### config.mk
export PLATFORM = ihp-sg13g2
export DESIGN_NAME = clk_gen_wb
export DESIGN_NICKNAME = d
export VERILOG_FILES = /design/src/rtl/clk_gen_wb.sv
export SDC_FILE = /design/constraint.sdc
export NUM_CORES = 1
export LEC_CHECK = 0
export BUFFER_PORTS_ARGS = -buffer_cell sg13g2_buf_2
export CAP_MARGIN = 10
export CORE_MARGIN = 18
export CORE_UTILIZATION = 30
export DETAILED_ROUTE_END_ITERATION = 12
export HOLD_SLACK_MARGIN = 0.15
export SYNTH_ARGS = -nofsm -noshare
export SYNTH_HDL_FRONTEND = slang
export SYNTH_SLANG_ARGS = --single-unit
export TNS_END_PERCENT = 20
### constraint.sdc
create_clock -name clk_i -period 2 [get_ports clk_i]
set_input_delay 0.5 -clock clk_i [delete_from_list [all_inputs] [get_ports clk_i]]
set_output_delay 0.5 -clock clk_i [all_outputs]
set_load 0.05 [all_outputs]
### src/rtl/clk_gen_wb.sv
// clk_gen_wb: Wishbone-programmable divided clock with rising-edge strobe
module clk_gen_wb #(
    parameter logic [3:0] STATUS_ADDR = 4'h0,
    parameter logic [3:0] DIV_ADDR    = 4'h1,
    parameter logic [7:0] DIV_RESET   = 8'h00
) (
    input  logic       clk_i,
    input  logic       rst_i,
    input  logic       stb_i,
    input  logic       we_i,
    input  logic [3:0] adr_i,
    input  logic [7:0] dat_i,
    output logic [7:0] dat_o,
    output logic       ack_o,
    output logic       clk_out,
    output logic       clk_posedge
);
    logic [7:0] status;
    logic [7:0] div;
    logic [7:0] cnt;
    logic [7:0] rd_data;

    assign rd_data = (adr_i == STATUS_ADDR) ? status :
                     (adr_i == DIV_ADDR)    ? div    : 8'h00;

    // register file, read data capture and single-cycle acknowledge
    always_ff @(posedge clk_i or negedge rst_i) begin
        if (!rst_i) begin
            status <= 8'h00;
            div    <= DIV_RESET;
            dat_o  <= 8'h00;
            ack_o  <= 1'b0;
        end else begin
            ack_o <= stb_i;
            if (stb_i && we_i && adr_i == STATUS_ADDR) status <= dat_i;
            if (stb_i && we_i && adr_i == DIV_ADDR)    div    <= dat_i;
            if (stb_i && !we_i)                        dat_o  <= rd_data;
        end
    end

    // half-period counter; >= compare lets a smaller DIV take effect without wrapping
    always_ff @(posedge clk_i or negedge rst_i) begin
        if (!rst_i) begin
            cnt         <= 8'h00;
            clk_out     <= 1'b0;
            clk_posedge <= 1'b0;
        end else if (!status[0]) begin
            cnt         <= 8'h00;
            clk_out     <= 1'b0;
            clk_posedge <= 1'b0;
        end else if (cnt >= div) begin
            cnt         <= 8'h00;
            clk_out     <= ~clk_out;
            clk_posedge <= ~clk_out;
        end else begin
            cnt         <= cnt + 8'h01;
            clk_posedge <= 1'b0;
        end
    end
endmodule

### ihp-sg13g2_excerpts/config.mk
# Excerpt of ihp-sg13g2/config.mk
# A value set with ?= is a default, which the design's own settings replace.
export DONT_USE_CELLS += \
sg13g2_lgcp_1 \
sg13g2_sighold \
sg13g2_slgcp_1 \
sg13g2_dfrbp_2
export MIN_ROUTING_LAYER    ?= Metal2
export MAX_ROUTING_LAYER    ?= Metal5
### ihp-sg13g2_excerpts/tech.lef
# Excerpt of ihp-sg13g2/lef/sg13g2_tech.lef
LAYER Metal1
  TYPE ROUTING ;
  DIRECTION HORIZONTAL ;
  PITCH 0.42 ;
  WIDTH 0.16 ;
END Metal1
LAYER Metal2
  TYPE ROUTING ;
  DIRECTION VERTICAL ;
  PITCH 0.48 ;
  WIDTH 0.20 ;
END Metal2
LAYER Metal3
  TYPE ROUTING ;
  DIRECTION HORIZONTAL ;
  PITCH 0.42 ;
  WIDTH 0.20 ;
END Metal3
LAYER Metal4
  TYPE ROUTING ;
  DIRECTION VERTICAL ;
  PITCH 0.48 ;
  WIDTH 0.20 ;
END Metal4
LAYER Metal5
  TYPE ROUTING ;
  DIRECTION HORIZONTAL ;
  PITCH 0.42 ;
  WIDTH 0.20 ;
END Metal5
# Excerpt of ihp-sg13g2/lef/sg13g2_stdcell.lef
SITE CoreSite
  CLASS CORE ;
  SIZE 0.48 BY 3.78 ;
END CoreSite
### ihp-sg13g2_excerpts/setRC.tcl
# Excerpt of ihp-sg13g2/setRC.tcl
# Resistance in kohm and capacitance in pF, per um of wire. Final timing uses extracted values instead.
set_layer_rc -layer Metal2 -resistance 2.53519E-03 -capacitance 1.69121E-04
set_layer_rc -layer Metal3 -resistance 1.54329E-03 -capacitance 1.82832E-04
set_layer_rc -layer Metal4 -resistance 6.31424E-04 -capacitance 1.66454E-04
set_layer_rc -layer Metal5 -resistance 6.84051E-04 -capacitance 8.57431E-05
set_wire_rc -signal -resistance 2.07259E-03 -capacitance 1.73072E-04
set_wire_rc -clock -resistance 2.48603E-03 -capacitance 1.44812E-04
### ihp-sg13g2_excerpts/cells.lib
/* Excerpt of the cell library that the flow read, with its values unchanged. It holds, for a
   selection of cell families, the type with the most instances after synthesis of the first run.
   Some cells of the worst setup path after layout of the first run are included. Delay tables are
   given for some arcs of that path, cut to the rows and columns near its slews and loads. Of an
   arc's conditions, only those that set its delay on the path are kept. The other tables are
   samples, cut to their first index points. Other cells, attributes and tables are omitted. */
/* ihp-sg13g2/lib/sg13g2_stdcell_typ_1p20V_25C.lib */
library (sg13g2_stdcell_typ_1p20V_25C) {
  delay_model : table_lookup;
  capacitive_load_unit (1,pf);
  leakage_power_unit : "1pW";
  time_unit : "1ns";
  voltage_unit : "1V";
  nom_temperature : 25;
  nom_voltage : 1.2;
  operating_conditions (sg13g2_stdcell_typ_1p20V_25C) {
    process : 1;
    temperature : 25;
    voltage : 1.2;
  }
  lu_table_template (TIMING_DELAY_7x7ds1) {
    variable_1 : input_net_transition;
    variable_2 : total_output_net_capacitance;
  }
  power_lut_template (passive_POWER_7x1ds1) {
    variable_1 : input_transition_time;
  }
  cell (sg13g2_a21oi_1) {
    area : 9.072;
    cell_leakage_power : 114.477;
    pin (Y) {
      direction : "output";
      function : "!((A1*A2)+B1)";
    }
    pin (A1) {
      direction : "input";
      capacitance : 0.00301392;
      rise_capacitance : 0.00298592;
      fall_capacitance : 0.00304192;
    }
    pin (A2) {
      direction : "input";
      capacitance : 0.00304949;
      rise_capacitance : 0.00309582;
      fall_capacitance : 0.00300316;
    }
    pin (B1) {
      direction : "input";
      capacitance : 0.00287829;
      rise_capacitance : 0.0029488;
      fall_capacitance : 0.00280779;
    }
  }
  cell (sg13g2_a221oi_1) {
    area : 14.5152;
    pin (Y) {
      direction : "output";
      function : "!((A1*A2)+(B1*B2)+C1)";
      timing () {
        related_pin : "C1";
        timing_sense : negative_unate;
        timing_type : combinational;
        when : "(!A1 * !A2 * B1 * !B2)";
        cell_fall (TIMING_DELAY_7x7ds1) {
          index_1 ("0.0186, 0.0966");
          index_2 ("0.001, 0.0234");
          values ( \
            "0.0251661, 0.0766591", \
            "0.0502462, 0.123242" \
          );
        }
      }
    }
    pin (A1) {
      direction : "input";
      capacitance : 0.00296655;
      rise_capacitance : 0.00294125;
      fall_capacitance : 0.00299185;
    }
    pin (A2) {
      direction : "input";
      capacitance : 0.00300247;
      rise_capacitance : 0.00305076;
      fall_capacitance : 0.00295419;
    }
    pin (B1) {
      direction : "input";
      capacitance : 0.00292453;
      rise_capacitance : 0.00291621;
      fall_capacitance : 0.00293285;
    }
    pin (B2) {
      direction : "input";
      capacitance : 0.00302059;
      rise_capacitance : 0.00308525;
      fall_capacitance : 0.00295594;
    }
    pin (C1) {
      direction : "input";
      capacitance : 0.0028559;
      rise_capacitance : 0.00293337;
      fall_capacitance : 0.00277843;
    }
  }
  cell (sg13g2_dfrbpq_1) {
    area : 48.9888;
    cell_leakage_power : 510.516;
    pin (Q) {
      direction : "output";
      function : "IQ";
      timing () {
        related_pin : "CLK";
        timing_sense : non_unate;
        timing_type : rising_edge;
        cell_rise (TIMING_DELAY_7x7ds1) {
          index_1 ("0.0186, 0.0966");
          index_2 ("0.0234, 0.039");
          values ( \
            "0.221556, 0.264872", \
            "0.259702, 0.303134" \
          );
        }
      }
    }
    pin (CLK) {
      direction : "input";
      capacitance : 0.00276968;
      rise_capacitance : 0.00296935;
      fall_capacitance : 0.00253673;
      internal_power () {
        rise_power (passive_POWER_7x1ds1) {
          index_1 ("0.0186, 0.0966, 0.174");
          values ( \
            "0.0110468, 0.0106605, 0.0106869" \
          );
        }
      }
    }
    pin (D) {
      direction : "input";
      capacitance : 0.00141962;
      rise_capacitance : 0.00140953;
      fall_capacitance : 0.00142972;
    }
    pin (RESET_B) {
      direction : "input";
      capacitance : 0.00508666;
      rise_capacitance : 0.00509659;
      fall_capacitance : 0.00507838;
    }
    ff (IQ,IQN) {
      clear : "RESET_B'";
      clocked_on : "CLK";
      next_state : "D";
    }
  }
  cell (sg13g2_mux2_1) {
    area : 18.144;
    cell_leakage_power : 246.339;
    pin (X) {
      direction : "output";
      function : "(!S*A0)+(S*A1)";
    }
    pin (A0) {
      direction : "input";
      capacitance : 0.00278055;
      rise_capacitance : 0.00282301;
      fall_capacitance : 0.00273808;
    }
    pin (A1) {
      direction : "input";
      capacitance : 0.00288461;
      rise_capacitance : 0.0029269;
      fall_capacitance : 0.00284232;
    }
    pin (S) {
      direction : "input";
      capacitance : 0.00505031;
      rise_capacitance : 0.00509659;
      fall_capacitance : 0.00500403;
    }
  }
  cell (sg13g2_nor2_1) {
    area : 7.2576;
    cell_leakage_power : 82.9235;
    pin (Y) {
      direction : "output";
      function : "!(A+B)";
      timing () {
        related_pin : "A";
        timing_sense : negative_unate;
        timing_type : combinational;
        cell_rise (TIMING_DELAY_7x7ds1) {
          index_1 ("0.0966, 0.174, 0.3294");
          index_2 ("0.001, 0.0234, 0.039");
          values ( \
            "0.0656106, 0.20404, 0.294121", \
            "0.078468, 0.231196, 0.322426", \
            "0.0942048, 0.278964, 0.376611" \
          );
        }
      }
    }
    pin (A) {
      direction : "input";
      capacitance : 0.00304068;
      rise_capacitance : 0.00301218;
      fall_capacitance : 0.00306918;
    }
    pin (B) {
      direction : "input";
      capacitance : 0.00291906;
      rise_capacitance : 0.00299277;
      fall_capacitance : 0.00284534;
    }
  }
  cell (sg13g2_o21ai_1) {
    area : 9.072;
    cell_leakage_power : 126.64;
    pin (Y) {
      direction : "output";
      function : "!((A1+A2)*B1)";
    }
    pin (A1) {
      direction : "input";
      capacitance : 0.00337155;
      rise_capacitance : 0.00346418;
      fall_capacitance : 0.00327892;
    }
    pin (A2) {
      direction : "input";
      capacitance : 0.0033406;
      rise_capacitance : 0.00352754;
      fall_capacitance : 0.00315366;
    }
    pin (B1) {
      direction : "input";
      capacitance : 0.00320963;
      rise_capacitance : 0.00329962;
      fall_capacitance : 0.00311964;
    }
  }
  cell (sg13g2_xor2_1) {
    area : 14.5152;
    pin (X) {
      direction : "output";
      function : "(A^B)";
      timing () {
        related_pin : "A";
        timing_sense : positive_unate;
        timing_type : combinational;
        when : "!B";
        cell_rise (TIMING_DELAY_7x7ds1) {
          index_1 ("0.0966, 0.174");
          index_2 ("0.001, 0.0234");
          values ( \
            "0.108702, 0.241829", \
            "0.133612, 0.266107" \
          );
        }
      }
    }
    pin (A) {
      direction : "input";
      capacitance : 0.00574527;
      rise_capacitance : 0.00581365;
      fall_capacitance : 0.00567688;
    }
    pin (B) {
      direction : "input";
      capacitance : 0.00513561;
      rise_capacitance : 0.00521677;
      fall_capacitance : 0.00505445;
    }
  }
}
Word-level counts from Yosys, hierarchy flattened
Index checks and enable logic that the tools add are counted.

operators by class
  $add $sub $neg = 1
  order comparisons = 1
  equality and inequality tests = 2
  multiplexer cells = 8
  bitwise logic cells = 1
  reduce and logical (&&, ||, !) cells = 6

operators by type and width
  operator               count
  $mux W8                4
  $add A8 B1 Y8 const B  1
  $ge A8 B8 Y1           1
  $eq A4 B1 Y1 const B   1
  $logic_and A1 B1 Y1    4
  $logic_not A4 Y1       1
  $mux W1                4
  $ne A2 B1 Y1 const B   1
  $logic_not A1 Y1       1
  $not A1 Y1             1

storage, ports and cells
  register bits after elaboration = 35
  input port bits = 16
  output and inout bits = 11
  logic and storage cells = 26

Logic depth before layout (Yosys ltp)
Gate-level depths: netlist of the first run.

  depth in word-level cells = 3
  gate-level depth with buffers = 5
  depth with buffers taken out = 5

Worst setup path after synthesis of the first run
No wires, ideal clock.

  kind = input to register
  from = in adr_i[2]
  to = reg status[0]
  library setup time = 0.122 ns
  arrival = 1.207 ns
  required time = 1.878 ns
  slack = 0.671 ns
  cell stages on the path = 4
  path buffers = 1
  cell sequence = nor4_2 > and3_1 > buf_8 > mux2_1

on the way
  cells in the longest elaborated chain, start to end = 2

RTL lines
  element               line  source
  from (decl)           11    input logic [3:0] adr_i,
  $logic_not A4 Y1      35    if (stb_i && we_i && adr_i == STATUS_ADDR) status <= dat_i;
  $logic_and A1 B1 Y1   35
  to (signal assigned)  35
  to (decl)             18    logic [7:0] status;

Every way passes these cells.
A chain may end at the register's enable or synchronous reset.

Worst setup path after layout of the first run
  from = reg cnt[2]
  to = reg cnt[2]

on the way
  cells in the longest elaborated chain, start to end = 3
  elaborated cells on any way between the ends = 4
  classes of those cells = add/sub: 1; order compare: 1; mux: 2

RTL lines
  element                                               line    source
  from (decl)                                           20      logic [7:0] cnt;
  from (signal assigned)                                56      cnt <= cnt + 8'h01;
  $add A8 B1 Y8 / $ge A8 B8 Y1 (equally long branches)  56, 51
  $mux W8 (*)                                           51      end else if (cnt >= div) begin
  $mux W8 (*)                                           47      end else if (!status[0]) begin

Every way passes the cells marked *; elsewhere a longest branch is shown, timed or not.

Cells and area after synthesis of the first run, for the excerpt's cell types
cells by type
  cell type                      count  total area (sq um)
  dfrbpq_1                       35     1714.6
  mux2_1                         17     308.4
  nor2_1                         16     116.1
  a21oi_1                        11     99.8
  o21ai_1                        7      63.5
  a221oi_1                       3      43.5
  xor2_1                         3      43.5
  types not in the excerpt (15)  48     504.1
  all cells                      140    2893.7

Cell delays on the worst setup path of the routed design of the first run
Extracted parasitics: loads include the wires, and delays are computed at the effective capacitance, not at the whole load.

start of the path
  kind = register to register
  launch clock arrival = 0.2202 ns

arc by arc
  cell type  timing arc  edges         wire delay to the input (ns)  input slew (ns)  load (pF)  arc delay (ns)
  dfrbpq_1   CLK to Q    rise to rise  0.0000                        0.0405           0.0296     0.2494
  xor2_1     A to X      rise to rise  0.0004                        0.1258           0.0038     0.1350
  a221oi_1   C1 to Y     rise to fall  0.0000                        0.0666           0.0050     0.0523
  a221oi_1   A1 to Y     fall to rise  0.0000                        0.0811           0.0162     0.2662
  o21ai_1    A1 to Y     rise to fall  0.0003                        0.2589           0.0351     0.2859
  nor2_1     A to Y      fall to rise  0.0010                        0.2365           0.0027     0.0973

at the end point
  arrival = 1.3081 ns
  required time = 2.0956 ns
  slack = 0.7876 ns

==> results of run 1 <==
[state kept, by name (all words and copies together) (netlist names)]
signal,count
cnt,8
dat_o,8
div,8
status,8
ack_o,1
clk_out,1
clk_posedge,1
[cell families after synthesis]
kind of cell,after synthesis
multiplexers,17
buffers and inverters,8
AO/OA/AOI/OAI,29
flip-flops,35
XOR/XNOR,7
AND/OR/NAND/NOR,44
[power groups by stage]
stage                     Sequential [mW]  Clock (mW)  Combinational [mW]
after floorplan                      1.15           0              0.0960
after global routing                 1.12       0.376               0.212
after detailed placement             1.12           0               0.194
after CTS                            1.11       0.344               0.195
after global placement               1.12           0               0.190
final                                1.11       0.334               0.191
[worst max path at each step]
stage                   from   endpoint  slack, ns  depth (start not counted)
detailed placement  adr_i[2]  status[2]       0.62                          4
CTS                   cnt[2]     cnt[2]       0.76                          5
floorplan           adr_i[2]  status[0]       0.67                          4
global placement    adr_i[2]  status[1]       0.64                          4
global route          cnt[2]     cnt[2]       0.64                          5
finish                cnt[2]     cnt[2]       0.79                          5
[Yosys cell counts, types with 3 or more instances]
cell type  count  area share, %
dfrbpq_1      35             59
mux2_1        17             11
nor2_1        16            4.0
a21oi_1       11            3.4
a22oi_1        8            3.0
o21ai_1        7            2.2
nor2b_1        6            1.9
inv_1          5           0.94
nand2b_1       5            1.6
nand2_1        4            1.0
nand3_1        4            1.3
xnor2_1        4            2.0
a221oi_1       3            1.5
and2_1         3           0.94
xor2_1         3            1.5
[final cells by class]
| cell class | count | area [sq um] | area share (%) |
|---|---|---|---|
| Inverter | 5 | 27.22 | 0.8210 |
| Clock buffer | 9 | 130.6 | 3.941 |
| Clock inverter | 5 | 27.22 | 0.8210 |
| Multi-Input combinational cell | 97 | 1107 | 33.39 |
| Timing Repair Buffer | 36 | 308.4 | 9.305 |
| Sequential cell | 35 | 1715 | 51.72 |
[metal layers]
layer | GRT usage, % | up-vias | share of wire (%)
Metal1 | - | 615 | -
Metal2 | 9.451 | 489 | 53
Metal3 | 7.188 | 10 | 46
Metal4 | 0 | 0 | 0.70
Metal5 | 0 | - | 0
[worst max-delay path, delay by kind of cell, from the launching register on]
| kind | cells | cell delay (ns) |
|---|---|---|
| AOI/OAI and AO/OA | 3 | 0.61 |
| DFF | 1 | 0.25 |
| xor gates and xnor gates | 1 | 0.13 |
| and+or+nand+nor | 1 | 0.10 |
==> results.md, run 1 <==
- Fillers: 597
- Hold crit path type: register to register
- Clk sinks: 35
- Largest net degree at the start of global routing: 9
- Max-Cap Viols: 0
- CTS tree: built
- GRT Util Overall: 4.101%
- Slowest CP cell: o21ai_1
- # DRC: 0
- Vias/cell: about 6.0
- Place WS: about 0.6 ns
- Gr ovfl total: 0
- CTS Hold Buffers Added: 0
- # rows: 25
- Clock-pin slew on the worst setup and hold paths: 0.04 ns
- Sw frac: between 10% and 20%
- Placed insts: approximately 170
- Vias: approximately 1,100
- Slew Limit Fails: 0
- Hold EP: dat_o[5]
- Input/output buffers: 26
- Min-Delay Startpoint: dat_o[5]
- First-pass GRT wire length: about 8.0 mm
- Post-DP HPWL: approximately 3.7 mm
- Mean Syn Cell Area: 20.67 sq um
- Wire per inst: approximately 26 um
- Crit-path max FO: 7
- Critical Path End Type: register
- DR pass1 iterations: 4
- Final min period: 1.212 ns
- Die area: about 18,000 sq um
- Worst VDD drop: roughly 2.2 mV
- Compound-gate portion of the synthesized area: 10.15%
- Vias in the first global route: approximately 1,200
- Syn. warnings: 1
- Fin nets: 200
- Critical Path RT: about 2.1 ns
- Worst Skew: roughly 0.0031 ns
- Pint: about 1.3 mW
- P per Cell Area: ~490 nW/um^2
- Final Hold Viols: 0
- Die height: approximately 130 um
- 1st-iter DRT viols: between 40 and 50
- Setup TNS: 0 ns
- GPL Wtd Cong: between 0.4 and 0.5
- Simple-gate share of the synthesized area: roughly 14%
- Finished Cell Area: around 3300 sq um
- Core Area: 9253 sq um
- CTS resizes: 0
- DIE WIDTH: between 100 and 150 um
- Initial antenna violation count: 0
- Sequential share of power: between 60% and 70%
- WL Metal2: ~2.6 mm
- Final ANT Viol Nets: 0
- P_sw: around 0.32 mW
- Static Leakage: slightly below 400 nW
- Max-fanout violation count: 0
- Worst-Skew Late Latency: around 0.22 ns
- Cell mode on critical path: a221oi_1
- Clk root buf: buf_4
- # Post-CTS Setup Buffers: 0
- Combinational family with the most area after synthesis: simple AND/OR/NAND/NOR gates
- Crit path DAT: approximately 1.3 ns
- N_diodes: 0
- Final Non-Filler Cells: approximately 190
- Unique masters post-synth: 22
- Hold path cells: 2
- Metal4 WL: roughly 34 um
- Overall Power: between 1.5 and 2 mW
- Most frequent cells in the layout: dfrbpq_1, buf_2, mux2_1
- Reg2reg end: cnt[2]
- Clk pwr share: 20.4%
- Final setup vio count: 0
- Critical path, cell by cell: xor2_1 -> a221oi_1 -> a221oi_1 -> o21ai_1 -> nor2_1
- Setup WS post-layout: approximately 0.8 ns
- CTS Buf Count: 9
- Most common library cell in the layout ignoring fill and taps: dfrbpq_1
- Seq cells post-synth: 35
- Min Hold Slack: 0.3023 ns
- Xor/xnor share of the synthesized area: under 10%
- Outcome: finished, final reports clean
- R2R Setup Slk: about 0.8 ns
- Post-synth top flop: dfrbpq_1
- Worst Tran Pin Value: 0.3683 ns
- Multiplexer share of the synthesized area: 10.66%
- Worst rel slew slack: 85.31%
- Post-Syn Instances: 140
- Initial Util: a little under a third
- Metal3 WL: about 2.3 mm
- Setup CP Type: register to register
- Fmax: 0.8248 GHz
- FF-to-FF path depth: 5
- Critical path's largest stage delay: around 0.29 ns
- Layout Utilization: between 30% and 40%
- Final cycle utilization of the critical path: 60.62%
- R2r startpoint: cnt[2]
- Startpoint types: register
- I/O pin cnt: 27
- CTS H-tree lvls: 3
- Logic pwr share: roughly an eighth
- Share of cells above drive strength 1: between 15 and 20%
- Drt total wl: between 4 and 5 mm
- Clock Path Buffers: 2
- Area Growth Syn to Fin: 14.55%
- Placed Instance Area: roughly 3200 sq um
- Tap Cells: 0
- RSZ-0062 raised after global routing: false
- Mapped cell area: about 2900 sq um
- Mapped Nets: between 150 and 200
- Post-synthesis sequential area ratio: roughly three fifths
(Power assumes the default switching activity.)
==> run 2: changes to the inputs <==
==> constraint.sdc (replaced) <==
create_clock -name clk_i -period 1 [get_ports clk_i]
set_input_delay 0.25 -clock clk_i [delete_from_list [all_inputs] [get_ports clk_i]]
set_output_delay 0.25 -clock clk_i [all_outputs]
set_load 0.05 [all_outputs]
==> run 2 against run 1 <==
Net effect:
- the flow now finishes with violations (negative setup slack)
- sequential cell count is the same
- sequential share of layout area shrank 2.9 points
- total power grew 100%
- first-iteration DRC count grew 85%
- via count grew 10%
- clock power grew 100%
- die area is the same
- register-to-register slack lost 0.83 ns
- setup slack lost 0.83 ns
- cell area grew 6.2%
- largest cell class unchanged
==> results.md, run 2 (synthesis gave the netlist of run 1 again) <==
- Cell mode on critical path: a221oi_1
- Clock-pin slew on the worst setup and hold paths: around 0.04 ns
- Fmax: about 0.96 GHz
- Largest delay share family, worst path: compound AO/OA/AOI/OAI gates
- 1st-iter DRT viols: between 80 and 90
- Input/output buffers: 26
- R2R Setup Slk: -0.05 ns
- Metal3 WL: ~2.3 mm
- Final cycle utilization of the critical path: 104.7%
- Clk sinks: 35
- Crit-path max FO: 3
- Worst-Skew Late Latency: roughly 0.22 ns
- Final Hold Viols: 0
- Placed insts: ~190
- Final Non-Filler Cells: ~210
- P per Cell Area: 949.3 nW/um^2
- First-pass GRT wire length: roughly 8 mm
- Drt total wl: between 5 and 6 mm
- Critical path, cell by cell: xor2_1 -> a221oi_1 -> a221oi_1 -> buf_2 -> o21ai_1 -> mux2_1
- Clock Path Buffers: 2
- DR pass1 iterations: 4
- Area Growth Syn to Fin: 21.69%
- Die height: 134.2 um
- I/O pin cnt: 27
- Wire per inst: about 25 um
- Core Area: 9253 sq um
- WP buf/inv: 1
- Vias in the first global route: between 1,000 and 1,500
- Critical path's largest stage delay: 0.20 ns
- Crit path DAT: 1.16 ns
- RSZ-0062 raised after global routing: true
- Max-fanout violation count: 0
- Final setup vio count: 2
- Failing checks: negative setup slack
- Max-Cap Viols: 0
- Vias/cell: 5.913
- CTS tree: built
- Vias: roughly 1,200
- Initial antenna violation count: 0
- Static Leakage: between 300 and 400 nW
- WL Metal2: ~2.7 mm
- CTS Buf Count: 9
- Post-DP HPWL: ~3.8 mm
- Most common library cell in the layout ignoring fill and taps: dfrbpq_1
- Worst Skew: 0.002772 ns
- Critical Path RT: around 1.1 ns
- Hold crit path type: primary input to register
- Initial Util: between 30% and 40%
- Startpoint types: register
- CTS H-tree lvls: 3
- GPL Wtd Cong: approximately 0.46
- Overall Power: between 3 and 4 mW
- Metal4 WL: about 130 um
- Die area: around 18,000 sq um
- # DRC: 0
- Final ANT Viol Nets: 0
- Worst Tran Pin Value: around 0.24 ns
- Most frequent cells in the layout: dfrbpq_1, buf_2, buf_1
- Clk root buf: buf_4
- Slew Limit Fails: 0
- Gr ovfl total: 0
- Setup CP Type: register to register
- N_diodes: 0
- Worst rel slew slack: roughly nine tenths
- Slowest CP cell: dfrbpq_2
- # rows: 25
- GRT Util Overall: under 10%
- Largest net degree at the start of global routing: 9
- Tap Cells: 0
- Outcome: finished with violations
- DIE WIDTH: about 130 um
- Share of cells above drive strength 1: 23.08%
- Worst VDD drop: 4.180 mV
- Fin nets: 221
- Final min period: around 1.0 ns
- Setup WS post-layout: -0.04676 ns
- Critical Path End Type: register
run 2: stage by stage:
| step | TNS (ns) | cell area (sq um) | worst slack, ns | hold WS (ns) | util, % |
|---|---|---|---|---|---|
| after floorplan | -0.7653 | 2894 | -0.07307 | 0.2822 | - |
| after global placement | -0.08029 | 3342 | -0.01803 | 0.2927 | 36.12 |
| after CTS | -0.0005429 | 3511 | -0.0005429 | 0.2148 | 37.94 |
| after global routing | -0.9250 | 3522 | -0.1274 | 0.2000 | 38.06 |
| final | -0.04694 | 3522 | -0.04676 | 0.2227 | 38.06 |
| after detailed placement | -0.1081 | 3342 | -0.02945 | 0.2933 | 36.12 |
run 2: final timing paths:
check                      startpoint       end  cells past startpoint
max                            cnt[2]   clk_out                      6
min                          dat_i[6]    div[6]                      2
max reg2reg                    cnt[2]   clk_out                      6
min reg2reg                  dat_o[3]  dat_o[3]                      2
max in group asynchronous       rst_i  dat_o[4]                      2
min in group asynchronous       rst_i    cnt[3]                      1
run 2: worst reg2reg max path, stage by stage, from the launching register on:
cell and delay [ns]:
dfrbpq_2 0.20, xor2_1 0.11, a221oi_1 0.10, a221oi_1 0.11, buf_2 0.11, o21ai_1 0.13, mux2_1 0.18
run 2: final cells by class:
type | count | area [sq um]
clock buffer | 9 | 130.6
sequential | 35 | 1718
timing repair buffer | 57 | 511.7
inverter | 5 | 27.22
fill | 568 | 5732
clock inverter | 5 | 27.22
multi-input combinational | 97 | 1107
run 2: repair_timing:
item,CTS,global route
pin swaps,3,3
gates cloned,0,0
hold buffers,1,0
gates resized for setup,2,1
endpoints found under the setup margin,3,10
hold endpoints to repair,1,0
setup buffers,0,1
run 2: metal layers:
metal   track usage (%)  up-vias  part of all wire [%]
Metal5                0        -                     0
Metal4                0        0                   2.5
Metal3            6.691       35                    45
Metal2            10.58      535                    53
Metal1                -      660                     -
run 2: where the power goes:
group | internal (mW) | total, mW | switching (mW)
Sequential | 2.12 | 2.20 | 0.0751
Clock | 0.344 | 0.678 | 0.333
Combinational | 0.216 | 0.465 | 0.249
==> run 3: changes to the inputs <==
--- a/config.mk
+++ b/config.mk
@@ -10,7 +10,9 @@
 export CORE_MARGIN = 18
 export CORE_UTILIZATION = 30
 export DETAILED_ROUTE_END_ITERATION = 12
+export GPL_ROUTABILITY_DRIVEN = 0
 export HOLD_SLACK_MARGIN = 0.15
+export PLACE_DENSITY = 0.58
 export SYNTH_ARGS = -nofsm -noshare
 export SYNTH_HDL_FRONTEND = slang
 export SYNTH_SLANG_ARGS = --single-unit
==> run 3 against run 2 <==
Net effect:
- the run still ends with negative setup slack unresolved
- register-to-register slack worse by 0.03 ns
- combinational power up 2%
- setup slack worse by 0.027 ns
- cell area up 0.93%
- worst hold slack better by 0.0024 ns
- total power up 0.30%
- critical endpoint unchanged
- largest cell class unchanged
- highest routed layer unchanged
==> results.md, run 3 (synthesis gave the netlist of run 1 again) <==
- Initial Util: between 30% and 40%
- Top Usage Layer GRT: Metal2
- Metal3 usage: under 10%
- Wire per inst: ~24 um
- Failing checks: negative setup slack
- P_sw: around 0.66 mW
- Final cycle utilization of the critical path: 107.3%
- Setup TNS: -0.1965 ns
- Worst Skew: ~0.0035 ns
- Crit path depth: 6
- Slowest CP cell: dfrbpq_2
- Setup CP Type: register to register
- N_diodes: 0
- # rows: 25
- Vias/cell: approximately 5.9
- P per Cell Area: about 940 nW/um^2
- Final Hold Viols: 0
- Critical Path End Type: register
- I/O pin cnt: 27
- FF-to-FF path depth: 6
- DR pass1 iterations: 4
- Largest delay share family, worst path: compound AO/OA/AOI/OAI gates
- First-pass GRT wire length: 8.380 mm
- Final ANT Viol Nets: 0
- Clk root buf: buf_4
- Worst-Skew Late Latency: around 0.22 ns
- # DRC: 0
- Startpoint types: register
- Most common library cell in the layout ignoring fill and taps: dfrbpq_1
- Outcome: finished with violations
- Worst Tran Pin Value: about 0.2 ns
- DIE WIDTH: 134.2 um
- Fmax: 0.9315 GHz
- Setup WS post-layout: -0.07348 ns
- Fin nets: roughly 230
- Min-Delay Startpoint: dat_i[0]
- Worst VDD drop: 7.107 mV
- Placed insts: around 190
- Area Growth Syn to Fin: 22.82%
- Worst Setup EP: clk_out
- GRT Metal2 Usage: 10.45%
- Drt total wl: roughly 5.1 mm
- Cell mode on critical path: a221oi_1
- Tap Cells: 0
- Max-fanout violation count: 0
- Post-DP HPWL: 3.878 mm
- Sw frac: about a fifth
- Core Area: just over 9000 sq um
- Layout Utilization: between 30% and 40%
- WP buf/inv: 1
- Largest net degree at the start of global routing: 9
- Place WS: -0.04412 ns
- GRT Util Overall: approximately 4.4%
- Fillers: 590
- CTS Buf Count: 9
- Die area: about 18,000 sq um
- Input/output buffers: 26
- R2R Setup Slk: -0.07 ns
- Clock-pin slew on the worst setup and hold paths: 0.04 ns
- Most frequent cells in the layout: dfrbpq_1, buf_2, buf_1
- Final setup vio count: 9
- Critical path launch point: cnt[2]
- Final Non-Filler Cells: roughly 210
- Final min period: approximately 1.1 ns
- Hold crit path type: primary input to register
- Critical path's largest stage delay: 0.20 ns
- Static Leakage: between 300 and 400 nW
- Sequential share of power: roughly 66%
- Overall Power: approximately 3.4 mW
- Clock Path Buffers: 2
- CTS tree: built
- RSZ-0062 raised after global routing: true
- Initial antenna violation count: 0
- Slew Limit Fails: 0
- Reg2reg end: clk_out
- Critical path, cell by cell: xor2_1 -> a221oi_1 -> a221oi_1 -> buf_2 -> o21ai_1 -> mux2_1
- Metal4 Resource Use GR: less than 1%
- Worst rel slew slack: 92.06%
- Clk sinks: 35
- Share of cells above drive strength 1: about 23%
- Crit path DAT: around 1.2 ns
- Logic pwr share: between 10 and 15%
- Critical Path RT: about 1.1 ns
- Max-Cap Viols: 0
- Gr ovfl total: 0
- Vias: between 1,000 and 1,500
- Die height: 134.2 um
- R2r startpoint: cnt[2]
- CTS H-tree lvls: 3
- Vias in the first global route: between 1,000 and 1,500
- Clk pwr share: between 20% and 30%
- 1st-iter DRT viols: 46
- Pint: 2.689 mW
- Crit-path max FO: 3
-- run 3: cell types whose count changed in the layout (fill, tap and decap cells not counted), sizes merged --
cell,previous run,this run
buf,65,69
-- run 3: final cells by class --
type	count	area (sq um)	share of cell area [%]
inverter	5	29.03	0.8167
multi-input combinational	97	1110	31.24
clock buffer	9	130.6	3.675
timing repair buffer	61	537.1	15.11
clock inverter	5	27.22	0.7657
sequential	35	1720	48.39
-- run 3: layer usage --
| metal | wire length (um) | vias up | part of all wire [%] |
|---|---|---|---|
| Metal2 | 2677 | 546 | 52 |
| Metal5 | 0 | - | 0 |
| Metal1 | - | 674 | - |
| Metal3 | 2332 | 21 | 46 |
| Metal4 | 114 | 0 | 2.2 |
-- run 3: how the worst min path moves through the flow --
| stage | to | slack (ns) | cells after the start |
|---|---|---|---|
| 6_report | status[0] | 0.23 | 2 |
| 2_1_floorplan | ack_o | 0.28 | 0 |
| 4_1_cts | status[0] | 0.22 | 2 |
| 3_5_place_dp | dat_o[2] | 0.29 | 2 |
| 5_1_grt | div[2] | 0.21 | 2 |
| 3_3_place_gp | dat_o[3] | 0.29 | 2 |
-- run 3: repair_timing --
action	CTS	global route
pin swaps	6	4
resized for setup	2	3
gates cloned	0	0
hold buffers	1	0
setup buffers	2	2
endpoints found under the setup margin	10	10
endpoints found under the hold margin	1	0
-- run 3: power groups by stage --
stage	Combinational [mW]	Sequential (mW)	Clock (mW)
floorplan	0.192	2.29	0
global placement	0.446	2.22	0
detailed placement	0.451	2.22	0
CTS	0.468	2.20	0.702
global route	0.525	2.22	0.761
finish	0.472	2.20	0.678
-- run 3: worst reg2reg max path, stage delays in order (launching register included) --
cell,delay (ns)
dfrbpq_2,0.20
xor2_1,0.10
a221oi_1,0.11
a221oi_1,0.12
buf_2,0.11
o21ai_1,0.14
mux2_1,0.19
-- run 3: metrics by stage --
step / hold WS [ns] / instance area, sq um
5_1_grt: 0.2081 / 3554
2_1_floorplan: 0.2822 / 2894
3_3_place_gp: 0.2914 / 3337
6_report: 0.2251 / 3554
3_5_place_dp: 0.2931 / 3337
4_1_cts: 0.2168 / 3534
